===== src/rtl/ppu_pkg.sv =====
// Shared NES PPU raster timing constants and types.
// Build option: PPU_TIMING_PAL_EN selects the 312-line PAL frame as the
// default pre-render line.
package ppu_pkg;

  localparam int NTSC_LAST_DOT = 340;
  localparam int NTSC_PRE_LINE = 261;
  localparam int PAL_PRE_LINE  = 311;
  localparam int VBLANK_LINE   = 241;
  localparam int VISIBLE_LINES = 240;
  localparam int VISIBLE_DOTS  = 256;

  localparam int DOT_W  = 9;
  localparam int LINE_W = 9;

`ifdef PPU_TIMING_PAL_EN
  localparam int DEF_PRE_LINE = PAL_PRE_LINE;
`else
  localparam int DEF_PRE_LINE = NTSC_PRE_LINE;
`endif

  typedef logic [DOT_W-1:0]  dot_t;
  typedef logic [LINE_W-1:0] line_t;

endpackage


===== src/rtl/ppu_timing_if.sv =====
// Tick/control inputs and raster/status outputs of the PPU timing block.
// master = clock generator / register file side, slave = ppu_timing.
interface ppu_timing_if;
  import ppu_pkg::*;

  logic  ppu_tick;
  logic  cpu_tick;
  logic  render_en;
  logic  nmi_en;
  logic  status_rd;
  dot_t  dot;
  line_t scanline;
  logic  visible;
  logic  vblank;
  logic  status_vblank;
  logic  nmi_n;
  logic  frame_odd;
  logic  frame_start;

  modport master (
    output ppu_tick, cpu_tick, render_en, nmi_en, status_rd,
    input  dot, scanline, visible, vblank, status_vblank, nmi_n, frame_odd, frame_start
  );

  modport slave (
    input  ppu_tick, cpu_tick, render_en, nmi_en, status_rd,
    output dot, scanline, visible, vblank, status_vblank, nmi_n, frame_odd, frame_start
  );

endinterface


===== src/rtl/ppu_raster_counter.sv =====
// Dot/scanline raster counters with frame wrap and NTSC odd-frame short line.
// Build option: PPU_TIMING_PAL_EN removes the odd-frame dot skip.
module ppu_raster_counter import ppu_pkg::*; #(
  parameter int LAST_DOT      = NTSC_LAST_DOT,
  parameter int PRE_LINE      = DEF_PRE_LINE,
  parameter int VISIBLE_LINES = ppu_pkg::VISIBLE_LINES,
  parameter int VISIBLE_DOTS  = ppu_pkg::VISIBLE_DOTS
) (
  input  logic  m_clk,
  input  logic  rst_n,
  input  logic  ppu_tick_i,
  input  logic  render_en_i,
  output dot_t  dot_o,
  output line_t scanline_o,
  output logic  visible_o,
  output logic  frame_odd_o,
  output logic  frame_start_o
);

  dot_t  dot_q, dot_d;
  line_t line_q, line_d;
  logic  odd_q, odd_d;
  logic  fs_q, fs_d;
  logic  vis_q, vis_d;
  logic  skip, dot_wrap, line_wrap;

  // Next raster position on a dot tick; visible is derived from the new position.
  always_comb begin
`ifdef PPU_TIMING_PAL_EN
    skip = 1'b0;
`else
    skip = (line_q == line_t'(PRE_LINE)) && (dot_q == dot_t'(LAST_DOT - 1)) &&
           odd_q && render_en_i;
`endif
    dot_wrap  = (dot_q == dot_t'(LAST_DOT)) || skip;
    line_wrap = dot_wrap && (line_q == line_t'(PRE_LINE));
    dot_d  = dot_q;
    line_d = line_q;
    odd_d  = odd_q;
    fs_d   = 1'b0;
    if (ppu_tick_i) begin
      if (dot_wrap) begin
        dot_d = '0;
        if (line_wrap) begin
          line_d = '0;
          odd_d  = ~odd_q;
          fs_d   = 1'b1;
        end else begin
          line_d = line_q + line_t'(1);
        end
      end else begin
        dot_d = dot_q + dot_t'(1);
      end
    end
    vis_d = (line_d < line_t'(VISIBLE_LINES)) && (dot_d >= dot_t'(1)) &&
            (dot_d <= dot_t'(VISIBLE_DOTS));
  end

  // Raster state register.
  always_ff @(posedge m_clk or negedge rst_n) begin
    if (!rst_n) begin
      dot_q  <= '0;
      line_q <= '0;
      odd_q  <= 1'b0;
      fs_q   <= 1'b0;
      vis_q  <= 1'b0;
    end else begin
      dot_q  <= dot_d;
      line_q <= line_d;
      odd_q  <= odd_d;
      fs_q   <= fs_d;
      vis_q  <= vis_d;
    end
  end

  assign dot_o         = dot_q;
  assign scanline_o    = line_q;
  assign visible_o     = vis_q;
  assign frame_odd_o   = odd_q;
  assign frame_start_o = fs_q;

endmodule


===== src/rtl/ppu_timing.sv =====
// NES PPU raster timing: raster counters, vblank flag with $2002 read-clear
// and read/set race suppression, and the registered /NMI output.
// Build option: PPU_TIMING_PAL_EN (312-line frame, no odd-frame skip).
module ppu_timing import ppu_pkg::*; #(
  parameter int LAST_DOT      = NTSC_LAST_DOT,
  parameter int VBLANK_LINE   = ppu_pkg::VBLANK_LINE,
  parameter int PRE_LINE      = DEF_PRE_LINE,
  parameter int VISIBLE_LINES = ppu_pkg::VISIBLE_LINES,
  parameter int VISIBLE_DOTS  = ppu_pkg::VISIBLE_DOTS
) (
  input logic          m_clk,
  input logic          rst_n,
  ppu_timing_if.slave  bus
);

  dot_t  dot;
  line_t line;
  logic  visible, frame_odd, frame_start;
  logic  rd, set_ev, clr_ev;
  logic  vblank_q, vblank_d;
  logic  stat_q, stat_d;
  logic  nmi_n_q, nmi_n_d;
  logic  rd_q;

  ppu_raster_counter #(
    .LAST_DOT      (LAST_DOT),
    .PRE_LINE      (PRE_LINE),
    .VISIBLE_LINES (VISIBLE_LINES),
    .VISIBLE_DOTS  (VISIBLE_DOTS)
  ) u_raster (
    .m_clk         (m_clk),
    .rst_n         (rst_n),
    .ppu_tick_i    (bus.ppu_tick),
    .render_en_i   (bus.render_en),
    .dot_o         (dot),
    .scanline_o    (line),
    .visible_o     (visible),
    .frame_odd_o   (frame_odd),
    .frame_start_o (frame_start)
  );

  // The set/clear points are the ticks leaving dot 0 of their line, i.e. entering dot 1.
  assign rd     = bus.cpu_tick & bus.status_rd;
  assign set_ev = bus.ppu_tick && (line == line_t'(VBLANK_LINE)) && (dot == '0);
  assign clr_ev = bus.ppu_tick && (line == line_t'(PRE_LINE)) && (dot == '0);

  // vblank set/clear with race suppression, read-back value and NMI level.
  always_comb begin
    vblank_d = vblank_q;
    stat_d   = stat_q;
    if (set_ev && !(rd || rd_q)) vblank_d = 1'b1;
    if (clr_ev || rd)            vblank_d = 1'b0;
    if (rd)                      stat_d   = vblank_q & ~set_ev;
    nmi_n_d = ~(vblank_q & bus.nmi_en);
  end

  // Status/NMI registers; rd_q remembers a read on the previous m_clk for the race window.
  always_ff @(posedge m_clk or negedge rst_n) begin
    if (!rst_n) begin
      vblank_q <= 1'b0;
      stat_q   <= 1'b0;
      nmi_n_q  <= 1'b1;
      rd_q     <= 1'b0;
    end else begin
      vblank_q <= vblank_d;
      stat_q   <= stat_d;
      nmi_n_q  <= nmi_n_d;
      rd_q     <= rd;
    end
  end

  assign bus.dot           = dot;
  assign bus.scanline      = line;
  assign bus.visible       = visible;
  assign bus.frame_odd     = frame_odd;
  assign bus.frame_start   = frame_start;
  assign bus.vblank        = vblank_q;
  assign bus.status_vblank = stat_q;
  assign bus.nmi_n         = nmi_n_q;

endmodule


===== src/flat_wrapper.sv =====
// flat-port wrapper written by rule: the top's interface ports become plain ports
module ppu_timing_flat import ppu_pkg::*;
#(
  parameter int LAST_DOT      = NTSC_LAST_DOT,
  parameter int VBLANK_LINE   = ppu_pkg::VBLANK_LINE,
  parameter int PRE_LINE      = DEF_PRE_LINE,
  parameter int VISIBLE_LINES = ppu_pkg::VISIBLE_LINES,
  parameter int VISIBLE_DOTS  = ppu_pkg::VISIBLE_DOTS
)
  (m_clk, rst_n, bus_ppu_tick, bus_cpu_tick, bus_render_en, bus_nmi_en, bus_status_rd, bus_dot, bus_scanline, bus_visible, bus_vblank, bus_status_vblank, bus_nmi_n, bus_frame_odd, bus_frame_start);
  ppu_timing_if bus_i ();
  input logic m_clk;
  input logic rst_n;
  input wire logic [$bits(bus_i.ppu_tick)-1:0] bus_ppu_tick;
  input wire logic [$bits(bus_i.cpu_tick)-1:0] bus_cpu_tick;
  input wire logic [$bits(bus_i.render_en)-1:0] bus_render_en;
  input wire logic [$bits(bus_i.nmi_en)-1:0] bus_nmi_en;
  input wire logic [$bits(bus_i.status_rd)-1:0] bus_status_rd;
  output wire logic [$bits(bus_i.dot)-1:0] bus_dot;
  output wire logic [$bits(bus_i.scanline)-1:0] bus_scanline;
  output wire logic [$bits(bus_i.visible)-1:0] bus_visible;
  output wire logic [$bits(bus_i.vblank)-1:0] bus_vblank;
  output wire logic [$bits(bus_i.status_vblank)-1:0] bus_status_vblank;
  output wire logic [$bits(bus_i.nmi_n)-1:0] bus_nmi_n;
  output wire logic [$bits(bus_i.frame_odd)-1:0] bus_frame_odd;
  output wire logic [$bits(bus_i.frame_start)-1:0] bus_frame_start;
  assign bus_i.ppu_tick = bus_ppu_tick;
  assign bus_i.cpu_tick = bus_cpu_tick;
  assign bus_i.render_en = bus_render_en;
  assign bus_i.nmi_en = bus_nmi_en;
  assign bus_i.status_rd = bus_status_rd;
  assign bus_dot = bus_i.dot;
  assign bus_scanline = bus_i.scanline;
  assign bus_visible = bus_i.visible;
  assign bus_vblank = bus_i.vblank;
  assign bus_status_vblank = bus_i.status_vblank;
  assign bus_nmi_n = bus_i.nmi_n;
  assign bus_frame_odd = bus_i.frame_odd;
  assign bus_frame_start = bus_i.frame_start;
  ppu_timing #(.LAST_DOT(LAST_DOT), .VBLANK_LINE(VBLANK_LINE), .PRE_LINE(PRE_LINE), .VISIBLE_LINES(VISIBLE_LINES), .VISIBLE_DOTS(VISIBLE_DOTS)) u_core (.m_clk(m_clk), .rst_n(rst_n), .bus(bus_i));
endmodule

===== config.mk =====
export PLATFORM = asap7
export DESIGN_NAME = ppu_timing_flat
export DESIGN_NICKNAME = d
export VERILOG_FILES = /design/src/rtl/ppu_pkg.sv /design/src/rtl/ppu_timing_if.sv /design/src/rtl/ppu_raster_counter.sv /design/src/rtl/ppu_timing.sv /design/src/flat_wrapper.sv
export SDC_FILE = /design/constraint.sdc
export NUM_CORES = 1
export LEC_CHECK = 0
export BUFFER_PORTS_ARGS = -buffer_cell BUFx2_ASAP7_75t_R
export CORE_ASPECT_RATIO = 1.1
export CORE_MARGIN = 1.2
export CORE_UTILIZATION = 40
export CORNER = BC
export CTS_CLUSTER_DIAMETER = 40
export CTS_CLUSTER_SIZE = 20
export DETAILED_ROUTE_END_ITERATION = 10
export MAX_ROUTING_LAYER = M5
export PLACE_DENSITY = 0.66
export SLEW_MARGIN = 0
export SYNTH_ARGS = -nofsm -noshare
export SYNTH_HDL_FRONTEND = slang
export SYNTH_HIERARCHICAL = 1
export SYNTH_MINIMUM_KEEP_SIZE = 0
export SYNTH_SLANG_ARGS = --single-unit

===== constraint.sdc =====
# times in ps, capacitances in fF
create_clock -name m_clk -period 195 [get_ports m_clk]
set_input_delay 19.5 -clock m_clk [delete_from_list [all_inputs] [get_ports m_clk]]
set_output_delay 19.5 -clock m_clk [all_outputs]
set_load 0.5 [all_outputs]

==> results by stage, run 1 <==
Status:
- The run finished, with violations left.
- The checks that failed: negative setup slack.

Synthesis:
- Counting distinct cell types in the post-synthesis netlist gives 34.
- The cell area that synthesis handed to floorplanning was roughly 23 sq um.
- Of the synthesized area, sequential elements account for 41.0%.
- During synthesis, Yosys emitted a total of 34 warnings.
- In the synthesized netlist the async set-or-reset flop fraction comes to 100%.
- After synthesis, the cell types taking the most area are DFFASRHQNx1_ASAP7_75t_R 41%, XNOR2x2_ASAP7_75t_R 8.3%, INVx1_ASAP7_75t_R 5.9%, OR4x1_ASAP7_75t_R 4.0%, AND2x2_ASAP7_75t_R 3.4%.
- In this run the mean area of a mapped cell was 0.137 sq um.
- Yosys instantiated no cell more often than INVx1_ASAP7_75t_R.
- The synthesis-stage register bit count is 25.
- The area share of the leading cell type in the synthesized netlist is 41.0%.
- Of all cell types, the one taking the most synthesized area is DFFASRHQNx1_ASAP7_75t_R.
- Counting instances in the post-synthesis netlist gives the leading cell types as 31 x INVx1_ASAP7_75t_R, 25 x DFFASRHQNx1_ASAP7_75t_R, 12 x XNOR2x2_ASAP7_75t_R.
- Among all flip-flop cells after synthesis, the most frequent one is DFFASRHQNx1_ASAP7_75t_R.
- After technology mapping, the gate count stands at around 170.

Pwr:
- IR analysis of the VDD net gives a maximum drop of approximately 6.7 mV.
- The cell leakage power is 19.5 nW.
- The power per cell area is 28000 mW/mm^2.

Place:
- The post-placement cell count is 311.
- The area after detailed placement is slightly above 30 sq um.
- The detailed-placement wirelength estimate is 422 um.
- The global placement routability congestion is roughly 0.58.
- The number of buffers inserted by port buffering is 30.

Global route:
- The number of global-route vias before repair is approximately 1900.
- The overall track demand over capacity in global routing is 8.68%.
- The largest net degree at the start of global routing is 26.
- For this run the aggregate overflow at the end of global routing stands at 0.
- The first global-routing pass estimated between 800 and 900 um of wire.

Timing:
- The final clock period utilization by the worst path is 105%.
- Setup slack on the critical path of the routed design comes to -9.91 ps.
- The hold violation count in the final report was 0.
- For the final database, setup skew stands at 3.81 ps.
- The routed design could run at a clock period as short as between 200 and 250 ps.
- The final max-slew violation count is 0.
- The headroom to the max-slew limit is between 70% and 80%.
- The measured slew at the worst slew-check pin is 86.2 ps.
- Static timing analysis puts the maximum clock frequency at 4880 MHz.
- Setup repair after global routing could not meet its margin everywhere.
- The setup violation total in the final timing report is 4.
- Across all hold checks on the routed design, the worst slack comes to 0.508 ps.

Setup path:
- The worst setup path is captured at a flip-flop.
- The signal on the critical path passes through OR2x2 -> OR4x1 -> XNOR2x1 -> OR4x1 -> OR4x1 -> AOI221x1.
- The cell seen most often among critical-path stages is OR4x1_ASAP7_75t_R.
- The largest fanout of any net on the critical path is 4.
- In this design, the stage delay of the slowest critical-path cell is 54 ps.
- Data on the critical path is required at its endpoint by about 220 ps.
- The arrival time reported for the critical path endpoint is around 230 ps.
- STA classifies the critical path startpoint as a flip-flop.
- The type of the worst setup path is reg2reg.
- In this run the worst setup path begins at u_core/u_raster/dot_o[1]$_DFF_PN0_.
- The critical register-to-register path startpoint is u_core/u_raster/dot_o[1]$_DFF_PN0_.
- The number of buffers and inverters on the critical path is 0.
- On the critical path, the stage with the largest delay is an instance of DFFASRHQNx1_ASAP7_75t_R.
- The family with the most delay on the worst path is simple AND/OR/NAND/NOR gates.

Clocking:
- The clock latency on the worst-skew pair is 38 ps.
- TritonCTS built the clock tree.
- Clock-pin slew was measured on the worst setup and hold paths at 30 ps.
- Clock tree synthesis inserted a total of 3 buffers.
- In this run the deepest clock path goes through 2 buffers.
- The count of clock tree sinks is 25.
- The cell sitting at the root of the clock tree is a BUFx2_ASAP7_75t_R.
- In this run the number of H-tree levels came out at 1.

Detailed routing:
- Summed over all layers, the routed wires come to 528 um.
- The post-route antenna net violation count is 0.
- The initial detailed-routing violation count is 37.
- The total number of vias is 1969.
- The number of iterations in the first detailed-routing pass is 4.
- For this run, design rule violations remaining after detail routing come to 0.
- Detailed routing placed a total of 270 um of wire on M3.
- The routed length per placed instance is 1.60 um.
- The wire length the detailed router placed on M2 is 202 um.
- Summed over all nets, wire length on M4 after detailed routing comes to around 37 um.
- In the routed layout, each cell is associated on average with a via count of 5.95.

Cells and area:
- The layout overhead on the synthesized area is 41.7%.
- The count of cells in the finished layout, fillers not included, comes to approximately 330.
- The ratio of cells with drive above 1 in the final layout is between 40% and 50%.
- Fill cells in the final layout number ~310.
- The final layout net count is 283.
- Once layout is done, the placed cells without fillers occupy 32.7 sq um.
- The number of inserted diodes is 0.

Floorplan:
- From bottom edge to top edge, the die measures slightly above 10 um.
- The count of boundary I/O pins is 31.
- Once the floorplan was initialized, standard cells occupied 42.6% of the core.
- The number of rows created at floorplan is 28.
- The die extent in x is 9.65 um.
- The region available for standard cell placement spans 54.3 sq um.
- The die footprint is 100 sq um.

Worst hold path:
- The classification of the worst-slack hold path is in2async.

Flow run:
- The count of maximum capacitance violations is 0.
## power by group
part	total, mW	switching, mW	internal, mW
sequential	0.255	0.0374	0.217
clock	0.0877	0.0601	0.0276
combinational	0.576	0.258	0.317
total	0.919	0.356	0.563
## logic make-up (layout without fill, tap and decap cells)
kind of cell              count (synthesis)  after routing  synth area share, %
AOI/OAI and AO/OA                        23             23                 12.4
and+or+nand+nor                          68             68                 28.6
xor gates and xnor gates                 13             13                 9.09
other                                     2             25                0.379
DFF                                      25             25                 41.0
buffers and inverters                    38            121                 8.52
## per-layer routing
layer / up-vias / global-route usage [%] / part of all wire (%)
M7: - / - / 0
M6: 0 / - / 0
M5: 0 / 2.43 / 3.4
M4: 20 / 1.01 / 7.0
M3: 107 / 13.6 / 51
M2: 1086 / 15.3 / 38
M1: 756 / - / -
## cell type report
cell class | count | area [sq um] | area share (%)
Inverter | 33 | 1.50 | 4.59
Timing Repair Buffer | 84 | 6.91 | 21.1
Tie cell | 25 | 1.09 | 3.34
Clock buffer | 4 | 0.292 | 0.890
Tap cell | 56 | 1.63 | 4.99
Multi-Input combinational cell | 104 | 11.8 | 36.2
Sequential cell | 25 | 9.48 | 28.9
## final timing paths
kind | endpoint | slack, ps | depth (start not counted)
max | u_core/u_raster/visible_o$_DFF_PN0_ | -10 | 6
min | u_core/u_raster/dot_o[3]$_DFF_PN0_ | 0.5 | 2
max reg2reg | u_core/u_raster/visible_o$_DFF_PN0_ | -10 | 6
min reg2reg | u_core/bus.status_vblank$_DFFE_PN0P_ | 40 | 1
max in group asynchronous | u_core/bus.nmi_n$_DFF_PN1_ | 151 | 2
min in group m_clk | u_core/bus.nmi_n$_DFF_PN1_ | 5 | 4
## placed cells by master, fill, tap and decap left out, types with 2 or more instances in the layout
master	count
TIEHIx1_ASAP7_75t_R	25
AOI21x1_ASAP7_75t_R	5
AO21x1_ASAP7_75t_R	5
OR2x2_ASAP7_75t_R	2
OA21x2_ASAP7_75t_R	3
NOR3x1_ASAP7_75t_R	2
BUFx3_ASAP7_75t_R	46
OR3x1_ASAP7_75t_R	7
AND3x2_ASAP7_75t_R	2
DFFASRHQNx1_ASAP7_75t_R	25
OAI21x1_ASAP7_75t_R	4
XNOR2x2_ASAP7_75t_R	12
OR4x1_ASAP7_75t_R	9
NOR2x1_ASAP7_75t_R	6
NOR2x2_ASAP7_75t_R	3
OR5x1_ASAP7_75t_R	6
NAND2x1_ASAP7_75t_R	6
INVx1_ASAP7_75t_R	29
AND4x1_ASAP7_75t_R	2
INVx2_ASAP7_75t_R	4
AND3x1_ASAP7_75t_R	7
BUFx2_ASAP7_75t_R	40
AND5x1_ASAP7_75t_R	3
AND2x2_ASAP7_75t_R	9
## registers in the layout (all words and copies together) (netlist names)
| signal | cells |
|---|---|
| u_core/u_raster/visible_o | 1 |
| u_core/u_raster/dot_o | 9 |
| u_core/bus.vblank | 1 |
| u_core/u_raster/scanline_o | 9 |
| u_core/bus.status_vblank | 1 |
| u_core/bus.nmi_n | 1 |
| u_core/u_raster/frame_start_o | 1 |
| u_core/rd_q | 1 |
| u_core/u_raster/frame_odd_o | 1 |
## stage by stage
step | util [%] | power (mW) | TNS (ps) | setup WS, ps
finish | 60.3 | 0.919 | -19.6 | -9.91
global route | 60.3 | 0.951 | -54.5 | -15.4
CTS | 59.3 | 0.901 | -11.4 | -8.64
detailed placement | 56.8 | 0.780 | -17.7 | -11.0
global placement | 56.8 | 0.779 | -11.1 | -7.99
floorplan | - | 0.616 | -16.8 | -16.8
## what timing repair did
action                                  CTS  global route
setup buffers                             6             4
pin swaps                                11            15
endpoints found under the setup margin    6            12
resized for setup                         3             4
endpoints found under the hold margin    26             1
hold buffers                              5             1
## worst reg2reg max path, stage by stage, from the launching register on
cell and delay [ps]:
DFFASRHQNx1_ASAP7_75t_R 54, OR2x2_ASAP7_75t_R 25, OR4x1_ASAP7_75t_R 32, XNOR2x1_ASAP7_75t_R 19, OR4x1_ASAP7_75t_R 27, OR4x1_ASAP7_75t_R 26, AOI221x1_ASAP7_75t_R 12
Note: power is estimated with default switching activity, not from simulation.
==> inputs of run 2 (changes only) <==
--- a/config.mk
+++ b/config.mk
@@ -14,7 +14,7 @@
 export CTS_CLUSTER_SIZE = 20
 export DETAILED_ROUTE_END_ITERATION = 10
 export MAX_ROUTING_LAYER = M5
-export PLACE_DENSITY = 0.66
+export PLACE_DENSITY = 0.64
 export SLEW_MARGIN = 0
 export SYNTH_ARGS = -nofsm -noshare
 export SYNTH_HDL_FRONTEND = slang
==> constraint.sdc (replaced) <==
# times in ps, capacitances in fF
create_clock -name m_clk -period 190 [get_ports m_clk]
set_input_delay 19 -clock m_clk [delete_from_list [all_inputs] [get_ports m_clk]]
set_output_delay 19 -clock m_clk [all_outputs]
set_load 0.5 [all_outputs]
==> run 2 against run 1 <==
Effect of this change: the flow still finishes with violations (negative setup slack); worst hold slack worse by 0.23 ps; routed wire length is 3.8% higher; final cell count grew 3.0%; first-iteration DRC count decreased by 11%; clock skew is 0.59 ps lower; critical path depth did not move; combinational power up 6.9%; flip-flop and latch count unchanged; highest routed layer unchanged.
==> results by stage, run 2 (synthesis results as in run 1) <==
Setup path:
- The worst-path cell with the longest stage delay was DFFASRHQNx1_ASAP7_75t_R (unchanged).
- The arrival time reported for the critical path endpoint is 231 ps (about the same).
- The register-to-register setup slack came to -17 ps (was -10 ps).
- The largest fanout of any net on the critical path came to 4 (unchanged).
- The cell seen most often among critical-path stages is OR4x1_ASAP7_75t_R (unchanged).
- The kind of capture point of the worst setup path is a flip-flop (unchanged).
- The family with the most delay on the worst path is simple AND/OR/NAND/NOR gates (unchanged).
- The type of the worst setup path was reg2reg (unchanged).
- The type of element launching the critical path is a flip-flop (unchanged).
- The number of buffers and inverters on the critical path came to 0 (unchanged).
- Crit path cell chain: OR2x2 -> OR4x1 -> XNOR2x1 -> OR4x1 -> OR4x1 -> AOI221x1 (unchanged).
- The critical register-to-register path startpoint is u_core/u_raster/dot_o[1]$_DFF_PN0_ (unchanged).
- The critical path data required time is 214 ps (was 221 ps).
- The biggest cell delay along the critical path is 57 ps (was 54 ps).
- The timing startpoint of the critical path is u_core/u_raster/dot_o[1]$_DFF_PN0_ (unchanged).

Cells and area:
- The most common library cell in the layout ignoring fill and taps is BUFx3_ASAP7_75t_R (unchanged).
- The layout overhead on the synthesized area is 48.4% (was 41.7%).
- The number of fill cells in the layout is 304 (was 308).
- Most frequent cells in the layout: 52 x BUFx3_ASAP7_75t_R, 40 x BUFx2_ASAP7_75t_R, 27 x INVx1_ASAP7_75t_R, 25 x DFFASRHQNx1_ASAP7_75t_R, 25 x TIEHIx1_ASAP7_75t_R (was 46 x BUFx3_ASAP7_75t_R, 40 x BUFx2_ASAP7_75t_R, 29 x INVx1_ASAP7_75t_R, 25 x DFFASRHQNx1_ASAP7_75t_R, 25 x TIEHIx1_ASAP7_75t_R).
- The finished layout cell area is 34.3 sq um (was 32.7 sq um).
- The number of inserted diodes was 0 (unchanged).
- The ratio of cells with drive above 1 in the final layout is 50.2% (was 47.6%).
- The final layout net count is 293 (was 283).

Floorplan:
- The starting density of the core is 42.6% (unchanged).
- The placeable core region is 54.3 sq um (unchanged).
- The count of boundary I/O pins is 31 (unchanged).
- The vertical die dimension is 10.4 um (unchanged).
- The die footprint is 100 sq um (unchanged).
- The die extent in x is 9.65 um (unchanged).
- The number of rows created at floorplan is 28 (unchanged).

Timing:
- The highest clock rate was 4840 MHz (was 4880 MHz).
- The measured slew at the worst slew-check pin is 89.3 ps (was 86.2 ps).
- The final max-slew violation count came to 0 (unchanged).
- The time the final worst path needs with I/O delays and setup is 207 ps (was 205 ps).
- The worst-case clock skew is 3.22 ps (was 3.81 ps).
- The hold violation count in the final report is 0 (unchanged).
- The setup TNS is -77.4 ps (was -19.6 ps).
- The setup violation total in the final timing report is 12 (was 4).
- Setup repair after global routing missed its margin: true (unchanged).
- The worst hold slack after final layout is 0.281 ps (was 0.508 ps).
- The final clock period utilization by the worst path came to 109% (was 105%).
- The worst setup slack after layout is -16.7 ps (was -9.91 ps).
- The headroom to the max-slew limit was 72.1% (was 73.0%).

Global route:
- The overall track demand over capacity in global routing is 8.91% (was 8.68%).
- The largest net degree at the start of global routing was 26 (unchanged).
- The first-pass GRT wire length is 887 um (was 856 um).
- The number of global-route vias before repair is 1882 (was 1873).
- The global-route congestion overflow total was 0 (unchanged).

Detailed routing:
- The post-route antenna net violation count came to 0 (unchanged).
- The final routed DRC violation total came to 0 (unchanged).
- The total number of vias is 1981 (was 1969).
- The via density per instance came to 5.81 (was 5.95).
- The initial detailed-routing violation count came to 33 (was 37).
- The routed length per placed instance is 1.61 um (was 1.60 um).
- The number of iterations in the first detailed-routing pass was 3 (was 4).
- The wire length after detailed routing was 548 um (was 528 um).

Clocking:
- The total number of H-tree levels is 1 (unchanged).
- The clock latency on the worst-skew pair is 37 ps (was 38 ps).
- The count of clock tree sinks is 25 (unchanged).
- The clock transition at the registers of the reported paths came to 32 ps (was 30 ps).
- The root buffer selected by CTS is BUFx2_ASAP7_75t_R (unchanged).
- The number of buffers inserted during clock tree synthesis was 3 (unchanged).
- The buffer levels on the longest clock path is 2 (unchanged).
- The TritonCTS clock tree is done (unchanged).

Status:
- Failing checks: negative setup slack (unchanged).
- Run status: complete, but fails checks (unchanged).

Pwr:
- The power per cell area was 28200 mW/mm^2 (was 28000 mW/mm^2).
- The share of power burned in combinational logic is 63.7% (was 62.7%).
- The maximum VDD drop is 6.94 mV (was 6.67 mV).
- The net switching power of the design is 370 uW (was 356 uW).
- The clock network fraction of total power was 9.4% (was 9.6%).
- The sequential share of power was 26.9% (was 27.7%).
- The total power is 968 uW (was 919 uW).
- The cell leakage power is 21.5 nW (was 19.5 nW).
- The net switching share of the total power is 38.3% (was 38.7%).
- The internal power of the cells is 598 uW (was 563 uW).

Place:
- The area after detailed placement is 32.0 sq um (was 30.8 sq um).
- The number of buffers inserted by port buffering is 30 (unchanged).
- The global placement routability congestion is 0.575 (was 0.584).
- The detailed-placement wirelength estimate was 434 um (was 422 um).
- The worst slack at placement was -16.3 ps (was -11.0 ps).

Flow run:
- The count of maximum capacitance violations is 0 (unchanged).

Worst hold path:
- The classification of the worst-slack hold path is in2async (unchanged).
-- run 2: cell types whose count changed in the layout (fill, tap and decap cells not counted), sizes merged --
cell / delta
BUF: +10
-- run 2: repair_timing --
item                                    in CTS  in global routing
hold buffers                                 5                  1
setup buffers                                5                  5
endpoints found under the hold margin       26                  1
resized for setup                            5                  8
gates cloned                                 0                  0
pin swaps                                   17                 16
endpoints found under the setup margin      11                 16
-- run 2: power groups by stage --
stage	clock, mW	sequential, mW	combinational (mW)
floorplan	0	0.255	0.383
global placement	0	0.267	0.570
detailed placement	0	0.268	0.572
CTS	0.0914	0.260	0.612
global route	0.0980	0.263	0.645
finish	0.0909	0.260	0.616
-- run 2: metrics by stage --
step / utilization [%] / cells
floorplan: - / 192
global placement: 58.9 / 321
detailed placement: 58.9 / 321
CTS: 61.7 / 335
global route: 63.2 / 341
finish: 63.2 / 341
-- run 2: final timing paths --
check / endpoint / depth (start not counted)
max: u_core/u_raster/visible_o$_DFF_PN0_ / 6
min in group m_clk: u_core/bus.nmi_n$_DFF_PN1_ / 4
max reg2reg: u_core/u_raster/visible_o$_DFF_PN0_ / 6
min reg2reg: u_core/bus.status_vblank$_DFFE_PN0P_ / 1
max in group asynchronous: u_core/bus.nmi_n$_DFF_PN1_ / 2
min: u_core/rd_q$_DFF_PN0_ / 2
-- run 2: worst register-to-register path, stage by stage (launching register included) --
cell	delay, ps
DFFASRHQNx1_ASAP7_75t_R	57
OR2x2_ASAP7_75t_R	25
OR4x1_ASAP7_75t_R	30
XNOR2x1_ASAP7_75t_R	18
OR4x1_ASAP7_75t_R	27
OR4x1_ASAP7_75t_R	26
AOI221x1_ASAP7_75t_R	12
-- run 2: final cells by class --
class / count / area [sq um] / area share (%)
repair buffers: 94 / 8.05 / 23.5
clock buffers: 4 / 0.292 / 0.850
inverters: 33 / 1.53 / 4.46
tie cells: 25 / 1.09 / 3.19
flip-flops and latches: 25 / 9.48 / 27.6
multi-input cells: 104 / 12.2 / 35.6
well taps: 56 / 1.63 / 4.76
-- run 2: metal layers --
layer  share of wire, %  wire length (um)  up-vias  GRT usage [%]
M7                    0                 0        -              -
M3                   51               279      105           13.9
M1                    -                 -      775              -
M2                   39               213     1085           16.0
M6                    0                 0        0              -
M5                  2.7                15        0           1.94
M4                  7.3                40       16           1.30
==> inputs of run 3 (changes only) <==
--- a/config.mk
+++ b/config.mk
@@ -5,6 +5,7 @@
 export SDC_FILE = /design/constraint.sdc
 export NUM_CORES = 1
 export LEC_CHECK = 0
+export ABC_AREA = 1
 export BUFFER_PORTS_ARGS = -buffer_cell BUFx2_ASAP7_75t_R
 export CORE_ASPECT_RATIO = 1.1
 export CORE_MARGIN = 1.2
@@ -14,7 +15,7 @@
 export CTS_CLUSTER_SIZE = 20
 export DETAILED_ROUTE_END_ITERATION = 10
 export MAX_ROUTING_LAYER = M5
-export PLACE_DENSITY = 0.64
+export PLACE_DENSITY = 0.63
 export SLEW_MARGIN = 0
 export SYNTH_ARGS = -nofsm -noshare
 export SYNTH_HDL_FRONTEND = slang
==> run 3 against run 2 <==
Effect of this change: worst hold slack lost 0.95 ps; the flow finishes with violations (negative hold slack, negative setup slack); register-to-register slack lost 12 ps; highest routed layer unchanged; clock skew grew 0.56 ps; clock-buffer cell count is the same; synthesized cell count grew 28%; global-route usage shrank 1.1 points; cell area grew 22%; die area grew 23%; routed wire length grew 1.8%; total power grew 11%; first-iteration DRC count shrank 12%; largest power group unchanged; sequential power shrank 7%.
==> results by stage, run 3 <==
Detailed routing:
- The final routed DRC violation total is 0 (unchanged).
- The M4 layer wire length in the routed design is 21 um (was 40 um).
- The initial detailed-routing violation count is 29 (was 33).
- The via density per instance came to 5.02 (was 5.81).
- The M3 routed wirelength was 302 um (was 279 um).
- The number of iterations in the first detailed-routing pass came to 4 (was 3).
- The post-route antenna net violation count is 0 (unchanged).
- The routed length per placed instance was 1.37 um (was 1.61 um).
- The wire length the detailed router placed on M2 is 210 um (was 213 um).
- The wire length after detailed routing is 558 um (was 548 um).
- The total number of vias is 2044 (was 1981).

Synthesis:
- The average cell area after synthesis is 0.139 sq um (was 0.137 sq um).
- The synthesis-stage register bit count is 25 (unchanged).
- The total number of yosys warnings came to 34 (unchanged).
- The simple-gate area share of the yosys netlist is 42.1% (was 28.6%).
- The post-synthesis async set-or-reset flop share is 100% (unchanged).
- The cell taking the most area after synthesis is DFFASRHQNx1_ASAP7_75t_R (unchanged).
- The dominant combinational cell family by area after synthesis is simple AND/OR/NAND/NOR gates (unchanged).
- The sequential cell area fraction in the yosys report was 31.5% (was 41.0%).
- The fraction of the mapped netlist area in adder cells is 0% (unchanged).
- The cell count after synthesis was 216 (was 169).
- The fraction of the mapped netlist area in compound gates is 9.60% (was 12.4%).
- Cell types occupying the most area after synthesis: DFFASRHQNx1_ASAP7_75t_R 32%, NAND2x1_ASAP7_75t_R 6.1%, NOR2x1_ASAP7_75t_R 6.1%, NOR2x2_ASAP7_75t_R 5.3%, XOR2x2_ASAP7_75t_R 4.8% (was DFFASRHQNx1_ASAP7_75t_R 41%, XNOR2x2_ASAP7_75t_R 8.3%, INVx1_ASAP7_75t_R 5.9%, OR4x1_ASAP7_75t_R 4.0%, AND2x2_ASAP7_75t_R 3.4%).
- The summed instance area of the synthesized netlist was 30.1 sq um (was 23.1 sq um).
- The number of unique standard cell types used by synthesis was 32 (was 34).
- Leading cell types by count after synthesis: 29 x INVx1_ASAP7_75t_R, 25 x DFFASRHQNx1_ASAP7_75t_R, 21 x NAND2x1_ASAP7_75t_R, 21 x NOR2x1_ASAP7_75t_R, 15 x INVx2_ASAP7_75t_R (was 31 x INVx1_ASAP7_75t_R, 25 x DFFASRHQNx1_ASAP7_75t_R, 12 x XNOR2x2_ASAP7_75t_R).
- The xor and xnor area share after synthesis is 4.80% (was 9.09%).
- The most frequently used flop master after synthesis is DFFASRHQNx1_ASAP7_75t_R (unchanged).
- The area share of the leading cell type in the synthesized netlist is 31.5% (was 41.0%).
- The most repeated cell in the gate-level netlist after synthesis is INVx1_ASAP7_75t_R (unchanged).

Floorplan:
- The placeable core region was 73.1 sq um (was 54.3 sq um).
- The vertical die dimension is 11.5 um (was 10.4 um).
- The die extent in x is 10.7 um (was 9.65 um).
- The die footprint came to 123 sq um (was 100 sq um).
- The number of rows created at floorplan was 33 (was 28).
- The starting density of the core is 41.1% (was 42.6%).
- The count of boundary I/O pins is 31 (unchanged).

Timing:
- The highest clock rate is 4580 MHz (was 4840 MHz).
- The worst-case clock skew is 3.79 ps (was 3.22 ps).
- The hold violation count in the final report is 1 (was 0).
- The worst hold slack after final layout was -0.672 ps (was 0.281 ps).
- The measured slew at the worst slew-check pin was 84.7 ps (was 89.3 ps).
- Setup repair after global routing missed its margin: true (unchanged).
- The time the final worst path needs with I/O delays and setup is 218 ps (was 207 ps).
- The setup violation total in the final timing report is 12 (unchanged).
- The final max-slew violation count came to 0 (unchanged).
- The final clock period utilization by the worst path was 115% (was 109%).
- The worst setup slack after layout is -28.5 ps (was -16.7 ps).
- The headroom to the max-slew limit came to 73.5% (was 72.1%).

Flow run:
- The count of maximum capacitance violations was 0 (unchanged).

Setup path:
- The kind of capture point of the worst setup path was a flip-flop (unchanged).
- The number of cell instances on the worst register-to-register path is 12 (was 6).
- The largest fanout of any net on the critical path is 4 (unchanged).
- The critical path data required time came to 226 ps (was 214 ps).
- The critical register-to-register path startpoint was u_core/u_raster/dot_o[1]$_DFF_PN0_ (unchanged).
- The type of element launching the critical path is a flip-flop (unchanged).
- The timing startpoint of the critical path is u_core/u_raster/dot_o[1]$_DFF_PN0_ (unchanged).
- The type of the worst setup path was reg2reg (unchanged).
- The arrival time reported for the critical path endpoint is 254 ps (was 231 ps).

Cells and area:
- The count of non-filler cells in the finished layout is 407 (was 341).
- The final layout net count is 349 (was 293).
- The most common library cell in the layout ignoring fill and taps is BUFx3_ASAP7_75t_R (unchanged).
- The ratio of cells with drive above 1 in the final layout was 53.4% (was 50.2%).
- Most frequent cells in the layout: 64 x BUFx3_ASAP7_75t_R, 38 x BUFx2_ASAP7_75t_R, 28 x INVx1_ASAP7_75t_R, 25 x DFFASRHQNx1_ASAP7_75t_R, 25 x TIEHIx1_ASAP7_75t_R (was 52 x BUFx3_ASAP7_75t_R, 40 x BUFx2_ASAP7_75t_R, 27 x INVx1_ASAP7_75t_R, 25 x DFFASRHQNx1_ASAP7_75t_R, 25 x TIEHIx1_ASAP7_75t_R).
- The utilization after layout was 57.4% (was 63.2%).
- The number of inserted diodes is 0 (unchanged).
- The layout overhead on the synthesized area is 39.6% (was 48.4%).

Global route:
- The overall track demand over capacity in global routing is 7.80% (was 8.91%).
- The largest net degree at the start of global routing is 26 (unchanged).
- The first-pass GRT wire length is 963 um (was 887 um).
- The global-route congestion overflow total is 0 (unchanged).
- The number of global-route vias before repair is 2070 (was 1882).

Status:
- Run status: complete, but fails checks (unchanged).
- Failing checks: negative hold slack, negative setup slack (was negative setup slack).

Place:
- The number of buffers inserted by port buffering is 30 (unchanged).
- The global placement routability congestion is 0.608 (was 0.575).
- The worst slack at placement is -31.1 ps (was -16.3 ps).
- The post-placement cell count was 386 (was 321).
- The detailed-placement wirelength estimate is 473 um (was 434 um).

Clocking:
- The number of buffers inserted during clock tree synthesis is 3 (unchanged).
- The clock transition at the registers of the reported paths was 34 ps (was 32 ps).
- The total number of H-tree levels is 1 (unchanged).
- The root buffer selected by CTS is BUFx2_ASAP7_75t_R (unchanged).
- The clock latency on the worst-skew pair is 38 ps (was 37 ps).
- The buffer levels on the longest clock path is 2 (unchanged).
- The count of clock tree sinks is 25 (unchanged).
- The TritonCTS clock tree is done (unchanged).

Pwr:
- The cell leakage power is 26.3 nW (was 21.5 nW).
- The maximum VDD drop is 6.37 mV (was 6.94 mV).
- The power per cell area was 25700 mW/mm^2 (was 28200 mW/mm^2).

Worst hold path:
- The classification of the worst-slack hold path is in2async (unchanged).
[run 3: changes by cell type after synthesis, moves of 7 or more]
| cell | previous run | this run |
|---|---|---|
| AND2x2_ASAP7_75t_R | 9 | 2 |
| INVx2_ASAP7_75t_R | 2 | 15 |
| NAND2x1_ASAP7_75t_R | 7 | 21 |
| NAND2x2_ASAP7_75t_R | 0 | 8 |
| NOR2x1_ASAP7_75t_R | 9 | 21 |
| NOR2x2_ASAP7_75t_R | 0 | 11 |
| OR4x1_ASAP7_75t_R | 9 | 1 |
| XNOR2x2_ASAP7_75t_R | 12 | 0 |
| XOR2x2_ASAP7_75t_R | 0 | 9 |
[run 3: where the power goes]
group,total (mW),leakage [nW],internal [mW],switching [mW]
Sequential,0.243,2.81,0.211,0.0325
Clock,0.122,0.359,0.0576,0.0640
Combinational,0.713,23.1,0.343,0.370
Total,1.08,26.3,0.611,0.466
[run 3: routing by layer]
| metal | track usage (%) | share of wire, % |
|---|---|---|
| M2 | 12.7 | 38 |
| M3 | 13.3 | 54 |
| M4 | 0.938 | 3.8 |
| M5 | 1.83 | 4.3 |
| M6 | - | 0 |
| M7 | - | 0 |
[run 3: final timing paths]
kind / slack (ps) / endpoint
hold reg to reg: 42 / u_core/bus.vblank$_DFFE_PN0P_
setup / recovery: -28 / u_core/u_raster/visible_o$_DFF_PN0_
min in group m_clk: 4 / u_core/bus.status_vblank$_DFFE_PN0P_
hold / removal: -0.7 / u_core/bus.status_vblank$_DFFE_PN0P_
max in group asynchronous: 152 / u_core/bus.nmi_n$_DFF_PN1_
setup reg to reg: -28 / u_core/u_raster/visible_o$_DFF_PN0_
[run 3: cell type report]
cell class                      count  area (sq um)
Sequential cell                    25          9.48
Tap cell                           66          1.92
Timing Repair Buffer              105          9.03
Inverter                           49          2.55
Multi-Input combinational cell    133          17.4
Clock buffer                        4         0.452
Tie cell                           25          1.09
Fill cell                         401          31.2
[run 3: metrics by stage]
stage	TNS [ps]	area, sq um	power, mW
global placement	-137	39.5	0.927
floorplan	-55.2	31.1	0.711
CTS	-185	41.2	1.07
finish	-221	42.0	1.08
detailed placement	-151	39.5	0.928
global route	-303	42.0	1.12
[run 3: worst max-delay path, stage by stage, from the launching register on]
cell	delay, ps
DFFASRHQNx1_ASAP7_75t_R	48
BUFx3_ASAP7_75t_R	18
NOR2x2_ASAP7_75t_R	11
NAND2x2_ASAP7_75t_R	12
BUFx6f_ASAP7_75t_R	15
NOR3x2_ASAP7_75t_R	9
OAI21x1_ASAP7_75t_R	25
BUFx3_ASAP7_75t_R	22
NOR2x2_ASAP7_75t_R	10
INVx2_ASAP7_75t_R	10
OAI21x1_ASAP7_75t_R	12
NAND2x1_ASAP7_75t_R	13
NOR2x2_ASAP7_75t_R	9
[run 3: repair_timing]
| item | in CTS | in global routing |
|---|---|---|
| pin swaps | 11 | 21 |
| endpoints found under the hold margin | 26 | 0 |
| gates resized for setup | 4 | 6 |
| hold buffers | 5 | 0 |
| setup buffers | 8 | 5 |
| endpoints found under the setup margin | 13 | 13 |
[run 3: cells by family after synthesis]
family / Yosys count
buffers and inverters: 56
AOI/OAI and AO/OA: 25
xor gates and xnor gates: 9
other: 2
DFF: 25
and+or+nand+nor: 99
